This run uses the IHP SG13G2 PDK with a modified .lib file. The gates' delay, capacitance and power values were changed, so the results differ from those of the original IHP SG13G2. The other PDK files (.lef, .gds, wire RC) are unchanged.

[src/rtl/time_set_ctrl.sv]
// time_set_ctrl: edit-mode controller for setting calendar time from the five
// debounced front-panel buttons. Middle enters edit (snapshotting cur_*),
// left/right pick a field, up/down step it with wrap and auto-repeat, and a
// second middle press strobes load for one cycle before returning to idle.
module time_set_ctrl #(
  parameter int unsigned REPEAT_DLY = 25_000_000,
  parameter int unsigned REPEAT_PER = 5_000_000,
  parameter int unsigned YEAR_MIN   = 2000,
  parameter int unsigned YEAR_MAX   = 2099
) (
  input  logic        clk,
  input  logic        rst_n,
  input  logic        btn_up,
  input  logic        btn_down,
  input  logic        btn_left,
  input  logic        btn_right,
  input  logic        btn_mid,
  input  logic [15:0] cur_year,
  input  logic [3:0]  cur_month,
  input  logic [4:0]  cur_day,
  input  logic [4:0]  cur_hour,
  input  logic [5:0]  cur_minute,
  input  logic [5:0]  cur_second,
  output logic        set_active,
  output logic [2:0]  field_sel,
  output logic [15:0] edit_year,
  output logic [3:0]  edit_month,
  output logic [4:0]  edit_day,
  output logic [4:0]  edit_hour,
  output logic [5:0]  edit_minute,
  output logic [5:0]  edit_second,
  output logic        load
);

  typedef enum logic [1:0] {ST_IDLE, ST_EDIT, ST_COMMIT} state_t;

  localparam int unsigned CNT_MAX = (REPEAT_DLY > REPEAT_PER) ? REPEAT_DLY : REPEAT_PER;
  localparam int          CW      = $clog2(CNT_MAX + 1);
  // The press edge already clears the counter and counts as the first held
  // cycle, so the first repeat fires when the counter reaches REPEAT_DLY-2.
  localparam logic [CW-1:0] DLY_LIM = CW'(REPEAT_DLY - 2);
  localparam logic [CW-1:0] PER_LIM = CW'(REPEAT_PER - 1);
  localparam logic [15:0]   Y_MIN   = 16'(YEAR_MIN);
  localparam logic [15:0]   Y_MAX   = 16'(YEAR_MAX);

  state_t          state, state_nxt;
  logic [4:0]      btn_prev;
  logic            press_up, press_down, press_left, press_right, press_mid;
  logic [CW-1:0]   rep_cnt, rep_cnt_nxt, rep_lim;
  logic            rep_run, rep_run_nxt, rep_fire;
  logic            fld_move, ud_one;
  logic [2:0]      field_nxt;
  logic [15:0]     year_nxt;
  logic [3:0]      month_nxt;
  logic [4:0]      day_nxt, hour_nxt, dim_cur, dim_new;
  logic [5:0]      minute_nxt, second_nxt;

  function automatic logic [4:0] days_in_month(input logic [3:0] m, input logic [15:0] y);
    logic leap;
    leap = (((y % 16'd4) == 16'd0) && ((y % 16'd100) != 16'd0)) || ((y % 16'd400) == 16'd0);
    case (m)
      4'd2:                    days_in_month = leap ? 5'd29 : 5'd28;
      4'd4, 4'd6, 4'd9, 4'd11: days_in_month = 5'd30;
      default:                 days_in_month = 5'd31;
    endcase
  endfunction

  // Out-of-range snapshots fall onto the wrap edge instead of running away.
  function automatic logic [15:0] wrap_step(input logic [15:0] v, input logic [15:0] lo,
                                            input logic [15:0] hi, input logic up);
    if (up) wrap_step = (v >= hi) ? lo : v + 16'd1;
    else    wrap_step = (v <= lo) ? hi : v - 16'd1;
  endfunction

  assign press_up    = btn_up    & ~btn_prev[0];
  assign press_down  = btn_down  & ~btn_prev[1];
  assign press_left  = btn_left  & ~btn_prev[2];
  assign press_right = btn_right & ~btn_prev[3];
  assign press_mid   = btn_mid   & ~btn_prev[4];

  // Button history for rising-edge detection, tracked in every state.
  always_ff @(posedge clk or negedge rst_n) begin
    // NOTE: sequential state uses non-blocking assignments so every register
    // samples the pre-edge values regardless of statement order.
    if (!rst_n) btn_prev <= '0;
    else        btn_prev <= {btn_mid, btn_right, btn_left, btn_down, btn_up};
  end

  // FSM state register.
  always_ff @(posedge clk or negedge rst_n) begin
    if (!rst_n) state <= ST_IDLE;
    else        state <= state_nxt;
  end

  // FSM next state: middle press toggles idle/edit, commit lasts one cycle.
  always_comb begin
    state_nxt = state;
    case (state)
      ST_IDLE:   if (press_mid) state_nxt = ST_EDIT;
      ST_EDIT:   if (press_mid) state_nxt = ST_COMMIT;
      default:   state_nxt = ST_IDLE;
    endcase
  end

  // FSM outputs.
  always_comb begin
    set_active = (state == ST_EDIT);
    load       = (state == ST_COMMIT);
  end

  // Edit datapath: snapshot, field select, stepping with clamp, auto-repeat.
  always_comb begin
    // NOTE: every signal gets a default before any branch so no path leaves
    // it unassigned, which would otherwise infer a latch.
    field_nxt   = field_sel;
    year_nxt    = edit_year;
    month_nxt   = edit_month;
    day_nxt     = edit_day;
    hour_nxt    = edit_hour;
    minute_nxt  = edit_minute;
    second_nxt  = edit_second;
    rep_cnt_nxt = '0;
    rep_run_nxt = 1'b0;
    rep_fire    = 1'b0;
    fld_move    = press_left ^ press_right;
    ud_one      = btn_up ^ btn_down;
    rep_lim     = rep_run ? PER_LIM : DLY_LIM;
    dim_cur     = days_in_month(edit_month, edit_year);
    dim_new     = dim_cur;

    case (state)
      ST_IDLE: begin
        if (press_mid) begin
          year_nxt   = cur_year;
          month_nxt  = cur_month;
          day_nxt    = cur_day;
          hour_nxt   = cur_hour;
          minute_nxt = cur_minute;
          second_nxt = cur_second;
          field_nxt  = 3'd0;
        end
      end
      ST_EDIT: begin
        if (ud_one && !press_up && !press_down && !fld_move && !press_mid) begin
          if (rep_cnt == rep_lim) begin
            rep_fire    = 1'b1;
            rep_run_nxt = 1'b1;
          end else begin
            rep_cnt_nxt = rep_cnt + 1'b1;
            rep_run_nxt = rep_run;
          end
        end

        if (press_mid) begin
          // leaving edit; values hold through commit
        end else if (fld_move) begin
          if (press_left) field_nxt = (field_sel >= 3'd5) ? 3'd0 : field_sel + 3'd1;
          else            field_nxt = (field_sel == 3'd0) ? 3'd5 : field_sel - 3'd1;
        end else if (ud_one && (press_up || press_down || rep_fire)) begin
          case (field_sel)
            3'd0: second_nxt = 6'(wrap_step({10'd0, edit_second}, 16'd0, 16'd59, btn_up));
            3'd1: minute_nxt = 6'(wrap_step({10'd0, edit_minute}, 16'd0, 16'd59, btn_up));
            3'd2: hour_nxt   = 5'(wrap_step({11'd0, edit_hour}, 16'd0, 16'd23, btn_up));
            3'd3: day_nxt    = 5'(wrap_step({11'd0, edit_day}, 16'd1, {11'd0, dim_cur}, btn_up));
            3'd4: begin
              month_nxt = 4'(wrap_step({12'd0, edit_month}, 16'd1, 16'd12, btn_up));
              dim_new   = days_in_month(month_nxt, edit_year);
              if (edit_day > dim_new) day_nxt = dim_new;
            end
            default: begin
              year_nxt = wrap_step(edit_year, Y_MIN, Y_MAX, btn_up);
              dim_new  = days_in_month(edit_month, year_nxt);
              if (edit_day > dim_new) day_nxt = dim_new;
            end
          endcase
        end
      end
      default: ;
    endcase
  end

  // Edit registers and auto-repeat counter.
  always_ff @(posedge clk or negedge rst_n) begin
    if (!rst_n) begin
      field_sel   <= 3'd0;
      edit_year   <= Y_MIN;
      edit_month  <= 4'd1;
      edit_day    <= 5'd1;
      edit_hour   <= 5'd0;
      edit_minute <= 6'd0;
      edit_second <= 6'd0;
      rep_cnt     <= '0;
      rep_run     <= 1'b0;
    end else begin
      field_sel   <= field_nxt;
      edit_year   <= year_nxt;
      edit_month  <= month_nxt;
      edit_day    <= day_nxt;
      edit_hour   <= hour_nxt;
      edit_minute <= minute_nxt;
      edit_second <= second_nxt;
      rep_cnt     <= rep_cnt_nxt;
      rep_run     <= rep_run_nxt;
    end
  end

endmodule

[config.mk]
export PLATFORM = ihp-sg13g2
export DESIGN_NAME = time_set_ctrl
export DESIGN_NICKNAME = d
export VERILOG_FILES = /design/src/rtl/time_set_ctrl.sv
export SDC_FILE = /design/constraint.sdc
export NUM_CORES = 1
export LEC_CHECK = 0
export BUFFER_PORTS_ARGS = -buffer_cell sg13g2_buf_2
export CAP_MARGIN = 20
export CORE_MARGIN = 20
export CORE_UTILIZATION = 45
export DETAILED_ROUTE_END_ITERATION = 16
export LIB_FILES = /design/modified/sg13g2_stdcell_typ_1p20V_25C.lib
export PLACE_DENSITY_LB_ADDON = 0.12
export SKIP_CTS_REPAIR_TIMING = 1
export SLEW_MARGIN = 30
export SYNTH_ARGS = -nofsm -noshare
export SYNTH_HDL_FRONTEND = slang
export SYNTH_SLANG_ARGS = --single-unit
[constraint.sdc]
create_clock -name clk -period 5.7 [get_ports clk]
set_input_delay 0.57 -clock clk [delete_from_list [all_inputs] [get_ports clk]]
set_output_delay 0.57 -clock clk [all_outputs]
set_load 0.02 [all_outputs]
[ihp-sg13g2_excerpts/config.mk]
# From ihp-sg13g2/config.mk (excerpt)
# A value set with ?= is a default, which the design's own settings replace.
export DONT_USE_CELLS += \
sg13g2_lgcp_1 \
sg13g2_sighold \
sg13g2_slgcp_1 \
sg13g2_dfrbp_2
export CORE_MARGIN ?= 17.5
export PLACE_DENSITY ?= 0.65
export MIN_ROUTING_LAYER    ?= Metal2
export MAX_ROUTING_LAYER    ?= Metal5
[ihp-sg13g2_excerpts/tech.lef]
# From ihp-sg13g2/lef/sg13g2_tech.lef (excerpt)
LAYER Metal2
  TYPE ROUTING ;
  DIRECTION VERTICAL ;
  PITCH 0.48 ;
  WIDTH 0.20 ;
END Metal2
LAYER Metal3
  TYPE ROUTING ;
  DIRECTION HORIZONTAL ;
  PITCH 0.42 ;
  WIDTH 0.20 ;
END Metal3
LAYER Metal4
  TYPE ROUTING ;
  DIRECTION VERTICAL ;
  PITCH 0.48 ;
  WIDTH 0.20 ;
END Metal4
LAYER Metal5
  TYPE ROUTING ;
  DIRECTION HORIZONTAL ;
  PITCH 0.42 ;
  WIDTH 0.20 ;
END Metal5
# From ihp-sg13g2/lef/sg13g2_stdcell.lef (excerpt)
SITE CoreSite
  CLASS CORE ;
  SIZE 0.48 BY 3.78 ;
END CoreSite
[ihp-sg13g2_excerpts/setRC.tcl]
# From ihp-sg13g2/setRC.tcl (excerpt)
# kohm/um and pF/um, for estimates until the routed wires are extracted.
set_layer_rc -layer Metal2 -resistance 2.53519E-03 -capacitance 1.69121E-04
set_layer_rc -layer Metal3 -resistance 1.54329E-03 -capacitance 1.82832E-04
set_layer_rc -layer Metal4 -resistance 6.31424E-04 -capacitance 1.66454E-04
set_layer_rc -layer Metal5 -resistance 6.84051E-04 -capacitance 8.57431E-05
set_wire_rc -signal -resistance 2.07259E-03 -capacitance 1.73072E-04
set_wire_rc -clock -resistance 2.48603E-03 -capacitance 1.44812E-04
[ihp-sg13g2_excerpts/modified/cells.lib]
/* modified .lib: these are not the original PDK's values */
/* An excerpt, not the whole library; the values are the modified ones that the flow read. Cells:
   for some kinds of gate, the type with the most instances after synthesis of the first run. Some
   cells of the worst setup path after layout of the first run are included. Delay tables are given
   for some arcs of that path, cut to the rows and columns near its slews and loads. Where several
   tables fit an arc's edges, the slowest sets its delay; tables that set no delay on this path are
   left out. Further tables are examples, with their first few index points only. Everything else is
   left out. */
/* /design/modified/sg13g2_stdcell_typ_1p20V_25C.lib (modified) */
library (sg13g2_stdcell_typ_1p20V_25C) {
  delay_model : table_lookup;
  capacitive_load_unit (1,pf);
  leakage_power_unit : "1pW";
  time_unit : "1ns";
  voltage_unit : "1V";
  input_threshold_pct_fall : 50;
  input_threshold_pct_rise : 50;
  nom_voltage : 1.2;
  output_threshold_pct_fall : 50;
  output_threshold_pct_rise : 50;
  slew_lower_threshold_pct_fall : 20;
  slew_lower_threshold_pct_rise : 20;
  slew_upper_threshold_pct_fall : 80;
  slew_upper_threshold_pct_rise : 80;
  power_lut_template (POWER_7x7ds1) {
    variable_1 : input_transition_time;
    variable_2 : total_output_net_capacitance;
  }
  lu_table_template (TIMING_DELAY_7x7ds1) {
    variable_1 : input_net_transition;
    variable_2 : total_output_net_capacitance;
  }
  power_lut_template (passive_POWER_7x1ds1) {
    variable_1 : input_transition_time;
  }
  cell (sg13g2_a21oi_1) {
    area : 9.072;
    cell_leakage_power : 200.335;
    pin (Y) {
      direction : "output";
      function : "!((A1*A2)+B1)";
    }
    pin (A1) {
      direction : "input";
      capacitance : 0.0029235;
    }
    pin (A2) {
      direction : "input";
      capacitance : 0.00295801;
    }
    pin (B1) {
      direction : "input";
      capacitance : 0.00279194;
    }
  }
  cell (sg13g2_a221oi_1) {
    area : 14.5152;
    pin (Y) {
      direction : "output";
      function : "!((A1*A2)+(B1*B2)+C1)";
      timing () {
        related_pin : "B1";
        timing_sense : negative_unate;
        timing_type : combinational;
        when : "(A1 * !A2 * B2 * !C1)";
        cell_fall (TIMING_DELAY_7x7ds1) {
          index_1 ("0.0186, 0.0966");
          index_2 ("0.001, 0.0234, 0.039, 0.0648");
          values ( \
            "0.035188, 0.108218, 0.157832, 0.239597", \
            "0.0594711, 0.140808, 0.190763, 0.272585" \
          );
        }
      }
    }
    pin (A1) {
      direction : "input";
      capacitance : 0.00287755;
    }
    pin (A2) {
      direction : "input";
      capacitance : 0.0029124;
    }
    pin (B1) {
      direction : "input";
      capacitance : 0.00283679;
    }
    pin (B2) {
      direction : "input";
      capacitance : 0.00292997;
    }
    pin (C1) {
      direction : "input";
      capacitance : 0.00277022;
    }
  }
  cell (sg13g2_and2_1) {
    area : 9.072;
    cell_leakage_power : 232.561;
    pin (X) {
      direction : "output";
      function : "(A*B)";
    }
    pin (A) {
      direction : "input";
      capacitance : 0.00259341;
    }
    pin (B) {
      direction : "input";
      capacitance : 0.00258684;
    }
  }
  cell (sg13g2_and2_2) {
    area : 10.8864;
    pin (X) {
      direction : "output";
      function : "(A*B)";
      timing () {
        related_pin : "A";
        timing_sense : positive_unate;
        timing_type : combinational;
        cell_rise (TIMING_DELAY_7x7ds1) {
          index_1 ("0.0186, 0.0966, 0.174");
          index_2 ("0.001, 0.0468, 0.078");
          values ( \
            "0.093572, 0.182294, 0.232464", \
            "0.135024, 0.224705, 0.274875", \
            "0.164692, 0.256544, 0.306839" \
          );
        }
      }
    }
    pin (A) {
      direction : "input";
      capacitance : 0.00258941;
    }
    pin (B) {
      direction : "input";
      capacitance : 0.00260428;
    }
  }
  cell (sg13g2_buf_1) {
    area : 7.2576;
    cell_leakage_power : 218.428;
    pin (X) {
      direction : "output";
      function : "A";
      timing () {
        related_pin : "A";
        timing_sense : positive_unate;
        timing_type : combinational;
        cell_rise (TIMING_DELAY_7x7ds1) {
          index_1 ("0.0966, 0.174, 0.3294");
          index_2 ("0.001, 0.0234");
          values ( \
            "0.107867, 0.193996", \
            "0.134924, 0.222013", \
            "0.17278, 0.263515" \
          );
        }
      }
    }
    pin (A) {
      direction : "input";
      capacitance : 0.00276134;
    }
  }
  cell (sg13g2_dfrbpq_1) {
    area : 48.9888;
    cell_leakage_power : 816.826;
    pin (Q) {
      direction : "output";
      function : "IQ";
      timing () {
        related_pin : "CLK";
        timing_sense : non_unate;
        timing_type : rising_edge;
        cell_fall (TIMING_DELAY_7x7ds1) {
          index_1 ("0.0186, 0.0966, 0.174");
          index_2 ("0.0234, 0.039, 0.0648");
          values ( \
            "0.173568, 0.202297, 0.249713", \
            "0.204888, 0.23373, 0.281122", \
            "0.225849, 0.25466, 0.302036" \
          );
        }
      }
    }
    pin (CLK) {
      direction : "input";
      capacitance : 0.00293586;
      internal_power () {
        rise_power (passive_POWER_7x1ds1) {
          index_1 ("0.0186, 0.0966, 0.174");
          values ( \
            "0.0154655, 0.0149247, 0.0149617" \
          );
        }
      }
    }
    pin (D) {
      direction : "input";
      capacitance : 0.0015048;
    }
    pin (RESET_B) {
      direction : "input";
      capacitance : 0.00539186;
    }
    ff (IQ,IQN) {
      clear : "RESET_B'";
      clocked_on : "CLK";
      next_state : "D";
    }
  }
  cell (sg13g2_inv_1) {
    area : 5.4432;
    cell_leakage_power : 101.435;
    pin (Y) {
      direction : "output";
      function : "!(A)";
      timing () {
        related_pin : "A";
        timing_sense : negative_unate;
        timing_type : combinational;
        cell_rise (TIMING_DELAY_7x7ds1) {
          index_1 ("0.0186, 0.0966");
          index_2 ("0.001, 0.0234");
          values ( \
            "0.0178913, 0.0738603", \
            "0.0346551, 0.11082" \
          );
        }
      }
    }
    pin (A) {
      direction : "input";
      capacitance : 0.00286745;
    }
  }
  cell (sg13g2_mux2_1) {
    area : 18.144;
    cell_leakage_power : 532.092;
    pin (X) {
      direction : "output";
      function : "(!S*A0)+(S*A1)";
      timing () {
        related_pin : "S";
        timing_sense : negative_unate;
        timing_type : combinational;
        when : "(A0 * !A1)";
        cell_fall (TIMING_DELAY_7x7ds1) {
          index_1 ("0.0966, 0.174");
          index_2 ("0.001, 0.0234");
          values ( \
            "0.190911, 0.264177", \
            "0.214525, 0.28766" \
          );
        }
      }
    }
    pin (A0) {
      direction : "input";
      capacitance : 0.00261372;
    }
    pin (A1) {
      direction : "input";
      capacitance : 0.00271153;
    }
    pin (S) {
      direction : "input";
      capacitance : 0.00474729;
    }
  }
  cell (sg13g2_nand2_1) {
    area : 7.2576;
    cell_leakage_power : 172.241;
    pin (Y) {
      direction : "output";
      function : "!(A*B)";
      internal_power () {
        related_pin : "B";
        rise_power (POWER_7x7ds1) {
          index_1 ("0.0186, 0.0966");
          index_2 ("0.001, 0.0234");
          values ( \
            "0.0022826, 0.00245524", \
            "0.00210409, 0.00229595" \
          );
        }
      }
    }
    pin (A) {
      direction : "input";
      capacitance : 0.00314566;
    }
    pin (B) {
      direction : "input";
      capacitance : 0.00324615;
    }
  }
  cell (sg13g2_nand4_1) {
    area : 10.8864;
    pin (Y) {
      direction : "output";
      function : "!(A*B*C*D)";
      timing () {
        related_pin : "D";
        timing_sense : negative_unate;
        timing_type : combinational;
        cell_fall (TIMING_DELAY_7x7ds1) {
          index_1 ("0.174, 0.3294, 0.6408");
          index_2 ("0.001, 0.0234");
          values ( \
            "0.15686, 0.388661", \
            "0.189088, 0.438979", \
            "0.232666, 0.523747" \
          );
        }
      }
    }
    pin (A) {
      direction : "input";
      capacitance : 0.00312942;
    }
    pin (B) {
      direction : "input";
      capacitance : 0.00328127;
    }
    pin (C) {
      direction : "input";
      capacitance : 0.00330169;
    }
    pin (D) {
      direction : "input";
      capacitance : 0.00326928;
    }
  }
  cell (sg13g2_nor2_1) {
    area : 7.2576;
    cell_leakage_power : 169.993;
    pin (Y) {
      direction : "output";
      function : "!(A+B)";
    }
    pin (A) {
      direction : "input";
      capacitance : 0.00294946;
    }
    pin (B) {
      direction : "input";
      capacitance : 0.00283149;
    }
  }
  cell (sg13g2_nor4_2) {
    area : 21.7728;
    pin (Y) {
      direction : "output";
      function : "!(A+B+C+D)";
      timing () {
        related_pin : "D";
        timing_sense : negative_unate;
        timing_type : combinational;
        cell_fall (TIMING_DELAY_7x7ds1) {
          index_1 ("0.174, 0.3294");
          index_2 ("0.001, 0.0468, 0.078");
          values ( \
            "0.0614214, 0.162782, 0.207645", \
            "0.0766534, 0.216852, 0.27417" \
          );
        }
      }
    }
    pin (A) {
      direction : "input";
      capacitance : 0.00558611;
    }
    pin (B) {
      direction : "input";
      capacitance : 0.00554565;
    }
    pin (C) {
      direction : "input";
      capacitance : 0.0055019;
    }
    pin (D) {
      direction : "input";
      capacitance : 0.00536795;
    }
  }
  cell (sg13g2_o21ai_1) {
    area : 9.072;
    cell_leakage_power : 287.473;
    pin (Y) {
      direction : "output";
      function : "!((A1+A2)*B1)";
      timing () {
        related_pin : "A1";
        timing_sense : negative_unate;
        timing_type : combinational;
        cell_rise (TIMING_DELAY_7x7ds1) {
          index_1 ("0.3294, 0.6408, 1.263");
          index_2 ("0.001, 0.0234");
          values ( \
            "0.098126, 0.234165", \
            "0.123943, 0.293323", \
            "0.161076, 0.38191" \
          );
        }
      }
      internal_power () {
        related_pin : "B1";
        rise_power (POWER_7x7ds1) {
          index_1 ("0.0186, 0.0966, 0.174");
          index_2 ("0.001, 0.0234, 0.039");
          values ( \
            "0.00136365, 0.00177718, 0.00177104", \
            "0.00124016, 0.00158713, 0.0016185", \
            "0.00135955, 0.00147065, 0.00158044" \
          );
        }
      }
    }
    pin (A1) {
      direction : "input";
      capacitance : 0.00340527;
    }
    pin (A2) {
      direction : "input";
      capacitance : 0.00337401;
    }
    pin (B1) {
      direction : "input";
      capacitance : 0.00324173;
    }
  }
  cell (sg13g2_or2_1) {
    area : 9.072;
    cell_leakage_power : 148.215;
    pin (X) {
      direction : "output";
      function : "(A+B)";
    }
    pin (A) {
      direction : "input";
      capacitance : 0.00246875;
    }
    pin (B) {
      direction : "input";
      capacitance : 0.00229712;
    }
  }
  cell (sg13g2_or4_1) {
    area : 14.5152;
    pin (X) {
      direction : "output";
      function : "(A+B+C+D)";
      timing () {
        related_pin : "B";
        timing_sense : positive_unate;
        timing_type : combinational;
        cell_rise (TIMING_DELAY_7x7ds1) {
          index_1 ("0.0186, 0.0966");
          index_2 ("0.001, 0.0234");
          values ( \
            "0.0547511, 0.11073", \
            "0.0886617, 0.144931" \
          );
        }
      }
    }
    pin (A) {
      direction : "input";
      capacitance : 0.00258785;
    }
    pin (B) {
      direction : "input";
      capacitance : 0.00249715;
    }
    pin (C) {
      direction : "input";
      capacitance : 0.00246439;
    }
    pin (D) {
      direction : "input";
      capacitance : 0.00238229;
    }
  }
  cell (sg13g2_xnor2_1) {
    area : 14.5152;
    cell_leakage_power : 245.406;
    pin (Y) {
      direction : "output";
      function : "!(A^B)";
      timing () {
        related_pin : "A";
        timing_sense : non_unate;
        timing_type : combinational;
        cell_rise (TIMING_DELAY_7x7ds1) {
          index_1 ("0.0186, 0.0966");
          index_2 ("0.001, 0.0234, 0.039");
          values ( \
            "0.0576599, 0.1976, 0.292928", \
            "0.0868541, 0.231698, 0.327412" \
          );
        }
      }
    }
    pin (A) {
      direction : "input";
      capacitance : 0.00573423;
    }
    pin (B) {
      direction : "input";
      capacitance : 0.00519008;
    }
  }
}
(results with the modified .lib)
# Use of the excerpt's cells after synthesis of the first run
[synth_cells_by_type] lib_cell="nand2_1" n=170 area_um2=1233.8
[synth_cells_by_type] lib_cell="o21ai_1" n=152 area_um2=1378.9
[synth_cells_by_type] lib_cell="nor2_1" n=143 area_um2=1037.8
[synth_cells_by_type] lib_cell="a21oi_1" n=115 area_um2=1043.3
[synth_cells_by_type] lib_cell="buf_1" n=93 area_um2=675.0
[synth_cells_by_type] lib_cell="dfrbpq_1" n=78 area_um2=3821.1
[synth_cells_by_type] lib_cell="inv_1" n=63 area_um2=342.9
[synth_cells_by_type] lib_cell="and2_1" n=43 area_um2=390.1
[synth_cells_by_type] lib_cell="a221oi_1" n=40 area_um2=580.6
[synth_cells_by_type] lib_cell="mux2_1" n=37 area_um2=671.3
[synth_cells_by_type] lib_cell="xnor2_1" n=30 area_um2=435.5
[synth_cells_by_type] lib_cell="nand4_1" n=24 area_um2=261.3
[synth_cells_by_type] lib_cell="or2_1" n=17 area_um2=154.2
[synth_cells_by_type] lib_cell="or4_1" n=7 area_um2=101.6
[synth_cells_by_type] lib_cell="nor4_2" n=5 area_um2=108.9
[synth_cells_by_type] lib_cell="and2_2" n=2 area_um2=21.8
[synth_cells_by_type] lib_cell="types not in the excerpt (25)" n=414 area_um2=4788.5
[synth_cells_by_type] lib_cell="total" n=1433 area_um2=17046.6

# Cell delays on the worst setup path of the routed design of the first run
# With extracted wires. A load is pins plus wire; the timer also models wire resistance, so a delay can differ from the table's value at that load.
[layout_path_start] path_type="register -> register" launch_clk_at_ns=0.4374
[layout_arcs] lib_cell="dfrbpq_1" arc="CLK -> Q" edges="rise -> fall" input_wire_delay_ns=0.0000 input_transition_ns=0.0419 fanout=7 load_pF=0.0309 cell_delay_ns=0.1965 t_out_ns=0.6339
[layout_arcs] lib_cell="nor4_2" arc="B -> Y" edges="fall -> rise" input_wire_delay_ns=0.0003 input_transition_ns=0.0830 fanout=6 load_pF=0.0336 cell_delay_ns=0.3332 t_out_ns=0.9674
[layout_arcs] lib_cell="nand4_1" arc="D -> Y" edges="rise -> fall" input_wire_delay_ns=0.0006 input_transition_ns=0.3390 fanout=3 load_pF=0.0225 cell_delay_ns=0.4311 t_out_ns=1.3991
[layout_arcs] lib_cell="o21ai_1" arc="A1 -> Y" edges="fall -> rise" input_wire_delay_ns=0.0006 input_transition_ns=0.3588 fanout=1 load_pF=0.0052 cell_delay_ns=0.1266 t_out_ns=1.5263
[layout_arcs] lib_cell="a221oi_1" arc="B1 -> Y" edges="rise -> fall" input_wire_delay_ns=0.0000 input_transition_ns=0.0855 fanout=6 load_pF=0.0279 cell_delay_ns=0.1504 t_out_ns=1.6767
[layout_arcs] lib_cell="a21oi_1" arc="A1 -> Y" edges="fall -> rise" input_wire_delay_ns=0.0006 input_transition_ns=0.1522 fanout=2 load_pF=0.0140 cell_delay_ns=0.1295 t_out_ns=1.8068
[layout_arcs] lib_cell="a21o_1" arc="A2 -> X" edges="rise -> rise" input_wire_delay_ns=0.0002 input_transition_ns=0.1182 fanout=1 load_pF=0.0051 cell_delay_ns=0.1061 t_out_ns=1.9131
[layout_arcs] lib_cell="nand3_1" arc="C -> Y" edges="rise -> fall" input_wire_delay_ns=0.0000 input_transition_ns=0.0300 fanout=5 load_pF=0.0252 cell_delay_ns=0.2570 t_out_ns=2.1702
[layout_arcs] lib_cell="a221oi_1" arc="A1 -> Y" edges="fall -> rise" input_wire_delay_ns=0.0005 input_transition_ns=0.3323 fanout=4 load_pF=0.0264 cell_delay_ns=0.3308 t_out_ns=2.5014
[layout_arcs] lib_cell="nor4_2" arc="D -> Y" edges="rise -> fall" input_wire_delay_ns=0.0004 input_transition_ns=0.2942 fanout=2 load_pF=0.0107 cell_delay_ns=0.1011 t_out_ns=2.6030
[layout_arcs] lib_cell="a221oi_1" arc="C1 -> Y" edges="fall -> rise" input_wire_delay_ns=0.0001 input_transition_ns=0.0757 fanout=7 load_pF=0.0366 cell_delay_ns=0.2676 t_out_ns=2.8707
[layout_arcs] lib_cell="a21o_1" arc="A2 -> X" edges="rise -> rise" input_wire_delay_ns=0.0004 input_transition_ns=0.3883 fanout=1 load_pF=0.0035 cell_delay_ns=0.1518 t_out_ns=3.0229
[layout_arcs] lib_cell="(+4 left out)"
[layout_arcs] lib_cell="and3_1" arc="B -> X" edges="rise -> rise" input_wire_delay_ns=0.0000 input_transition_ns=0.1523 fanout=1 load_pF=0.0045 cell_delay_ns=0.1804 t_out_ns=4.0131
[layout_arcs] lib_cell="or4_1" arc="B -> X" edges="rise -> rise" input_wire_delay_ns=0.0000 input_transition_ns=0.0459 fanout=5 load_pF=0.0185 cell_delay_ns=0.1103 t_out_ns=4.1234
[layout_arcs] lib_cell="and2_2" arc="A -> X" edges="rise -> rise" input_wire_delay_ns=0.0002 input_transition_ns=0.0703 fanout=3 load_pF=0.0117 cell_delay_ns=0.1419 t_out_ns=4.2655
[layout_arcs] lib_cell="a221oi_1" arc="A1 -> Y" edges="rise -> fall" input_wire_delay_ns=0.0001 input_transition_ns=0.0482 fanout=1 load_pF=0.0070 cell_delay_ns=0.0712 t_out_ns=4.3368
[layout_arcs] lib_cell="nor3_2" arc="B -> Y" edges="fall -> rise" input_wire_delay_ns=0.0001 input_transition_ns=0.0684 fanout=8 load_pF=0.0322 cell_delay_ns=0.2284 t_out_ns=4.5653
[layout_arcs] lib_cell="nand3b_1" arc="A_N -> Y" edges="rise -> rise" input_wire_delay_ns=0.0003 input_transition_ns=0.2403 fanout=1 load_pF=0.0030 cell_delay_ns=0.1594 t_out_ns=4.7250
[layout_arcs] lib_cell="and4_1" arc="B -> X" edges="rise -> rise" input_wire_delay_ns=0.0000 input_transition_ns=0.0622 fanout=1 load_pF=0.0032 cell_delay_ns=0.1738 t_out_ns=4.8988
[layout_arcs] lib_cell="a21o_2" arc="B1 -> X" edges="rise -> rise" input_wire_delay_ns=0.0000 input_transition_ns=0.0453 fanout=2 load_pF=0.0099 cell_delay_ns=0.0635 t_out_ns=4.9624
[layout_arcs] lib_cell="nand3b_1" arc="B -> Y" edges="rise -> fall" input_wire_delay_ns=0.0001 input_transition_ns=0.0291 fanout=1 load_pF=0.0040 cell_delay_ns=0.0966 t_out_ns=5.0590
[layout_arcs] lib_cell="a221oi_1" arc="A2 -> Y" edges="fall -> rise" input_wire_delay_ns=0.0000 input_transition_ns=0.0770 fanout=2 load_pF=0.0074 cell_delay_ns=0.1526 t_out_ns=5.2116
[layout_arcs] lib_cell="buf_1" arc="A -> X" edges="rise -> rise" input_wire_delay_ns=0.0001 input_transition_ns=0.1290 fanout=3 load_pF=0.0188 cell_delay_ns=0.1877 t_out_ns=5.3994
[layout_arcs] lib_cell="mux2_1" arc="S -> X" edges="rise -> fall" input_wire_delay_ns=0.0003 input_transition_ns=0.1110 fanout=1 load_pF=0.0048 cell_delay_ns=0.2078 t_out_ns=5.6075
[layout_capture] arrival_ns=5.6076 t_required_ns=6.0358 path_slack_ns=0.4282

(results with the modified .lib)
==> results of run 1 <==
Yosys cell counts (3+ instances only):
| library cell | number |
|---|---|
| nand2b_1 | 35 |
| o21ai_1 | 152 |
| a22oi_1 | 41 |
| nor4_1 | 25 |
| or4_1 | 7 |
| nor4_2 | 5 |
| a21oi_2 | 3 |
| or2_1 | 17 |
| buf_4 | 16 |
| and2_1 | 43 |
| a221oi_1 | 40 |
| nand3_1 | 70 |
| nor3_2 | 4 |
| nand2_1 | 170 |
| inv_1 | 63 |
| buf_2 | 16 |
| nor2_1 | 143 |
| nor3_1 | 41 |
| and4_1 | 18 |
| or3_1 | 13 |
| mux2_1 | 37 |
| xnor2_1 | 30 |
| nand4_1 | 24 |
| and3_1 | 12 |
| a21o_2 | 5 |
| nand2_2 | 4 |
| xor2_1 | 17 |
| dfrbpq_1 | 78 |
| a21o_1 | 42 |
| nand3b_1 | 9 |
| nor2b_1 | 22 |
| a21oi_1 | 115 |
| buf_8 | 13 |
| buf_1 | 93 |
logic make-up after synthesis:
kind of cell,count (synthesis),share of synthesized area [%]
flops,78,22.4
mux,40,4.50
simple gates,669,35.1
compound gates,398,24.0
xor+xnor,47,4.00
buf+inv,201,9.98
flip-flops by register name (all words and copies together) (netlist names):
signal and count:
edit_month 4, rep_run 1, state 2, btn_prev 5
edit_year 16, field_sel 3, edit_hour 5, edit_second 6
rep_cnt 25, edit_day 5, edit_minute 6
layer usage:
metal	global-route usage [%]	vias to the layer above	part of all wire, %
Metal3	15.7	225	47
Metal4	0.0956	0	3.0
Metal1	-	5287	-
Metal2	22.8	4740	50
Metal5	0	-	0
metrics by stage:
step / hold slack (ns) / worst slack, ns / cell area [µm²]
after global routing: 0.186 / 0.00365 / 18300
after global placement: 0.228 / 0.448 / 17400
after detailed placement: 0.232 / 0.291 / 17400
after CTS: 0.210 / 0.361 / 18200
final: 0.234 / 0.428 / 18300
after floorplan: 0.223 / 0.557 / 17000
final cells by class:
type	instances	share of cell area [%]
clock buffer	19	4.20
inverter	63	1.88
multi-input combinational	1154	63.1
sequential	78	20.9
timing repair buffer	223	9.86
worst min-delay path by stage:
stage | startpoint | end | depth (start not counted)
detailed placement | edit_hour[1] | edit_hour[1] | 2
global route | btn_left | btn_prev[2] | 1
finish | btn_left | btn_prev[2] | 1
floorplan | state[1] | state[0] | 1
global placement | edit_hour[1] | edit_hour[1] | 2
CTS | btn_left | btn_prev[2] | 1
layout by cell type (no fill, tap or decap), types with 41 or more instances in the layout:
master    count
nand2_1     170
buf_1       125
o21ai_1     152
nor3_1       41
nor2_1      143
inv_1        63
a22oi_1      41
dfrbpq_1     78
a21oi_1     115
and2_1       43
a21o_1       42
nand3_1      70
buf_2        99
==> results.json, run 1 <==
{
  "reg2reg_depth": 27,
  "synth_warnings": 1,
  "diodes": 0,
  "grt_overflow": 0,
  "drv_fanout": 1,
  "critPathMaxStageDelay_ns": 0.43,
  "violations": "fanout limit",
  "synth_cell_types": 41,
  "crit_buf_inv": 2,
  "yosys.area.top_type": "dfrbpq_1",
  "setup_viol": 0,
  "cts_tree": "built",
  "syn_inst": 1433,
  "cts_buffer_depth": 2,
  "rsz0062_at_grt": "no",
  "grt_pass1_vias": 10000,
  "core_area_um2": 36700,
  "endpoint": "edit_day[4]",
  "cts-root-buf": "buf_8",
  "crit-reg2reg-launch": "edit_year[0]",
  "cts_sinks": 78,
  "fill_cells": 2335,
  "outcome": "finished, violations left",
  "cp.depth": 27,
  "slowest_stage": "nand4_1",
  "critPathTopFamily": "simple AND/OR/NAND/NOR gates",
  "ys_ff_latch": 78,
  "drc": 0,
  "die_y_um": 235,
  "antenna_left": 0,
  "metal4_length_um": 1200,
  "area_delta_synth_final_pct": 7.16,
  "fmax_mhz": 190,
  "synth_fp_nets": 1482,
  "relSlewSlack_pct": 79.5,
  "row_count": 50,
  "metal2_length_um": 20100,
  "antenna_found_initial": 0,
  "cts_max_level": 4,
  "nWellTaps": 0,
  "synth_flop_cell": "dfrbpq_1",
  "max-cap-violations": 0,
  "multi_input_area_um2": 11500,
  "drive_gt1_share_pct": 9.56,
  "dp.cells": 1508,
  "dr.pass1.iters": 4,
  "reg2reg_to": "edit_day[4]",
  "clock_latency_ns": 0.44,
  "place_congestion": 0.513,
  "synthTopCellsByArea": "dfrbpq_1, o21ai_1, nand2_1",
  "critical_path_arrival_ns": 5.61,
  "fin_skew_ns": 0.0133,
  "syn_area_um2": 17000,
  "dpl.hpwl_um": 31600,
  "end_kind": "flip-flop",
  "grt.total_usage_pct": 9.45,
  "fin_cells": 1537,
  "worstSetupPathType": "reg -> reg",
  "drt-wirelength-per-cell_um": 25.9,
  "wirelength_um": 39800,
  "drt-vias-per-instance": 6.67,
  "start_kind": "flip-flop",
  "critPathMostFrequentCell": "a221oi_1",
  "port_buffers": 95,
  "ios": 96,
  "crit_path_start": "edit_year[0]",
  "required_ns": 6.04,
  "slew_violations": 0,
  "utilization_pct": 49.7,
  "tightest_slew_ns": 0.513,
  "dieArea_um2": 55100,
  "post-route-period-util_pct": 92.5,
  "r2r_slack_ns": 0.43,
  "path_clk_slew_ns": 0.04,
  "nets": 1586,
  "via_count": 10300,
  "min_path_type": "in -> reg",
  "grt_pass1_wl_um": 62800,
  "synth_top_cell_area_share_pct": 22.4,
  "grt_max_degree": 17,
  "crit_fanout": 8,
  "die_w_um": 235,
  "yosysSeqAreaShare_pct": 22.4,
  "metal3_length_um": 18500,
  "cts-buffers-inserted": 17,
  "finalHoldViolCount": 0,
  "avgSynthCellArea_um2": 11.9,
  "finalCriticalPeriod_ns": 5.27,
  "dr.first_iter.drc_count": 652,
  "seq_area_um2": 3820,
  "start_util_pct": 46.4,
  "fin_setup_tns_ns": 0
}
Power of run 1 is not shown: default switching activity piles up to over one toggle a cycle in this logic, so the estimate is an artifact.
==> run 2: changes to the inputs <==
--- a/config.mk
+++ b/config.mk
@@ -7,6 +7,7 @@
 export LEC_CHECK = 0
 export BUFFER_PORTS_ARGS = -buffer_cell sg13g2_buf_2
 export CAP_MARGIN = 20
+export CORE_ASPECT_RATIO = 1.25
 export CORE_MARGIN = 20
 export CORE_UTILIZATION = 45
 export DETAILED_ROUTE_END_ITERATION = 16
==> constraint.sdc (replaced) <==
create_clock -name clk -period 5.7 [get_ports clk]
set_input_delay 0.57 -clock clk [delete_from_list [all_inputs] [get_ports clk]]
set_output_delay 0.57 -clock clk [all_outputs]
set_load 0.05 [all_outputs]
(results with the modified .lib)
==> results.json, run 2 (synthesized netlist as in run 1, its figures left out) <==
{
  "outcome": "finished, violations left",
  "violations": "fanout limit",
  "tightest_slew_ns": 0.563,
  "fill_cells": 2349,
  "finalCriticalPeriod_ns": 5.35,
  "die_y_um": 258,
  "drc": 0,
  "cts_sinks": 78,
  "clock_latency_ns": 0.44,
  "dieArea_um2": 55200,
  "reg2reg_depth": 28,
  "nets": 1582,
  "grt_overflow": 0,
  "use_metal3_pct": 13.7,
  "critPathMaxStageDelay_ns": 0.34,
  "cts-buffers-inserted": 17,
  "path_clk_slew_ns": 0.04,
  "slowest_stage": "mux2_1",
  "metal4_length_um": 1680,
  "grt_pass1_wl_um": 62300,
  "final_cell_mix": "nand2_1, o21ai_1, nor2_1, buf_1, a21oi_1",
  "diodes": 0,
  "finalHoldViolCount": 0,
  "cts_tree": "built",
  "worstSetupPathType": "reg -> reg",
  "core_area_um2": 36800,
  "whs_path_depth": 1,
  "place_congestion": 0.535,
  "use_metal2_pct": 25.1,
  "dr.first_iter.drc_count": 768,
  "grt_busiest_layer": "Metal2",
  "start_util_pct": 46.3,
  "layout_commonest_cell": "nand2_1",
  "dpl.hpwl_um": 31500,
  "drt-wirelength-per-cell_um": 25.7,
  "drive_gt1_share_pct": 9.39,
  "top_register": "rep_cnt",
  "fmax_mhz": 187,
  "cts-root-buf": "buf_8",
  "setup_viol": 0,
  "largest_register_ffs": 25,
  "required_ns": 6.04,
  "post-route-period-util_pct": 93.9,
  "start_kind": "flip-flop",
  "crit-reg2reg-launch": "edit_year[9]",
  "metal3_length_um": 16200,
  "cts_buffer_depth": 2,
  "hp-start": "btn_mid",
  "end_kind": "flip-flop",
  "grt.total_usage_pct": 9.42,
  "grt_pass1_vias": 9906,
  "antenna_left": 0,
  "grt_max_degree": 17,
  "relSlewSlack_pct": 77.5,
  "area_delta_synth_final_pct": 6.93,
  "metal2_length_um": 21400,
  "port_buffers": 95,
  "nWellTaps": 0,
  "antenna_found_initial": 0,
  "utilization_pct": 49.6,
  "dr.pass1.iters": 5,
  "slew_violations": 0,
  "critical_path_arrival_ns": 5.69,
  "critPathMostFrequentCell": "a221oi_1",
  "whs_ns": 0.245,
  "crit_fanout": 8,
  "fin_skew_ns": 0.00433,
  "drt-vias-per-instance": 6.76,
  "die_w_um": 214,
  "metal4_usage_pct": 0.145,
  "wirelength_um": 39300,
  "via_count": 10400,
  "r2r_slack_ns": 0.35,
  "ios": 96,
  "max-cap-violations": 0,
  "min_path_type": "in -> reg",
  "cts_max_level": 4,
  "reg2reg_to": "edit_day[1]",
  "row_count": 56,
  "min_to": "btn_prev[4]",
  "drv_fanout": 1,
  "reg.largest.list": "rep_cnt x25, edit_year x16"
}
==> run 2: changes by cell type in the layout (fill, tap and decap cells not counted) <==
cell and delta:
buf_2 -2, buf_1 -1, buf_4 -1
==> run 2: worst max path at each step <==
stage | from | to | cells past startpoint
after floorplan | edit_year[0] | edit_day[1] | 36
after global placement | btn_up | edit_day[1] | 27
after detailed placement | btn_up | edit_day[1] | 28
after CTS | edit_year[9] | edit_day[1] | 27
after global routing | edit_year[7] | edit_day[0] | 30
final | edit_year[9] | edit_day[1] | 28
==> run 2: stage by stage <==
step	cell area (µm²)	setup slack, ns	setup TNS (ns)	std cells
after global placement	17400	0.414	0	1506
after floorplan	17000	0.464	0	1433
after detailed placement	17400	0.314	0	1506
after global routing	18200	-0.0501	-0.0842	1533
final	18200	0.348	0	1533
after CTS	18200	0.315	0	1525
==> run 2: metal layers <==
metal,vias to the layer above,share of wire [%]
Metal1,5286,-
Metal2,4799,54
Metal3,282,41
Metal4,2,4.3
Metal5,-,0.031
==> run 2: final cells by class <==
type                            count  area (µm²)  area share [%]
Multi-Input combinational cell   1154       11500            63.3
Sequential cell                    78        3820            21.0
Timing Repair Buffer              219        1760            9.66
Clock buffer                       19         767            4.21
Inverter                           63         343            1.88
==> run 2: worst max-delay path: cells and delay by family, from the launching register on <==
family                 cells  cell delay, ns
AND/OR/NAND/NOR           11            1.93
AO/OA/AOI/OAI             11            1.65
multiplexers               4            1.07
buffers and inverters      2            0.37
flip-flops                 1            0.23
Power of run 2 is left out for the same reason.
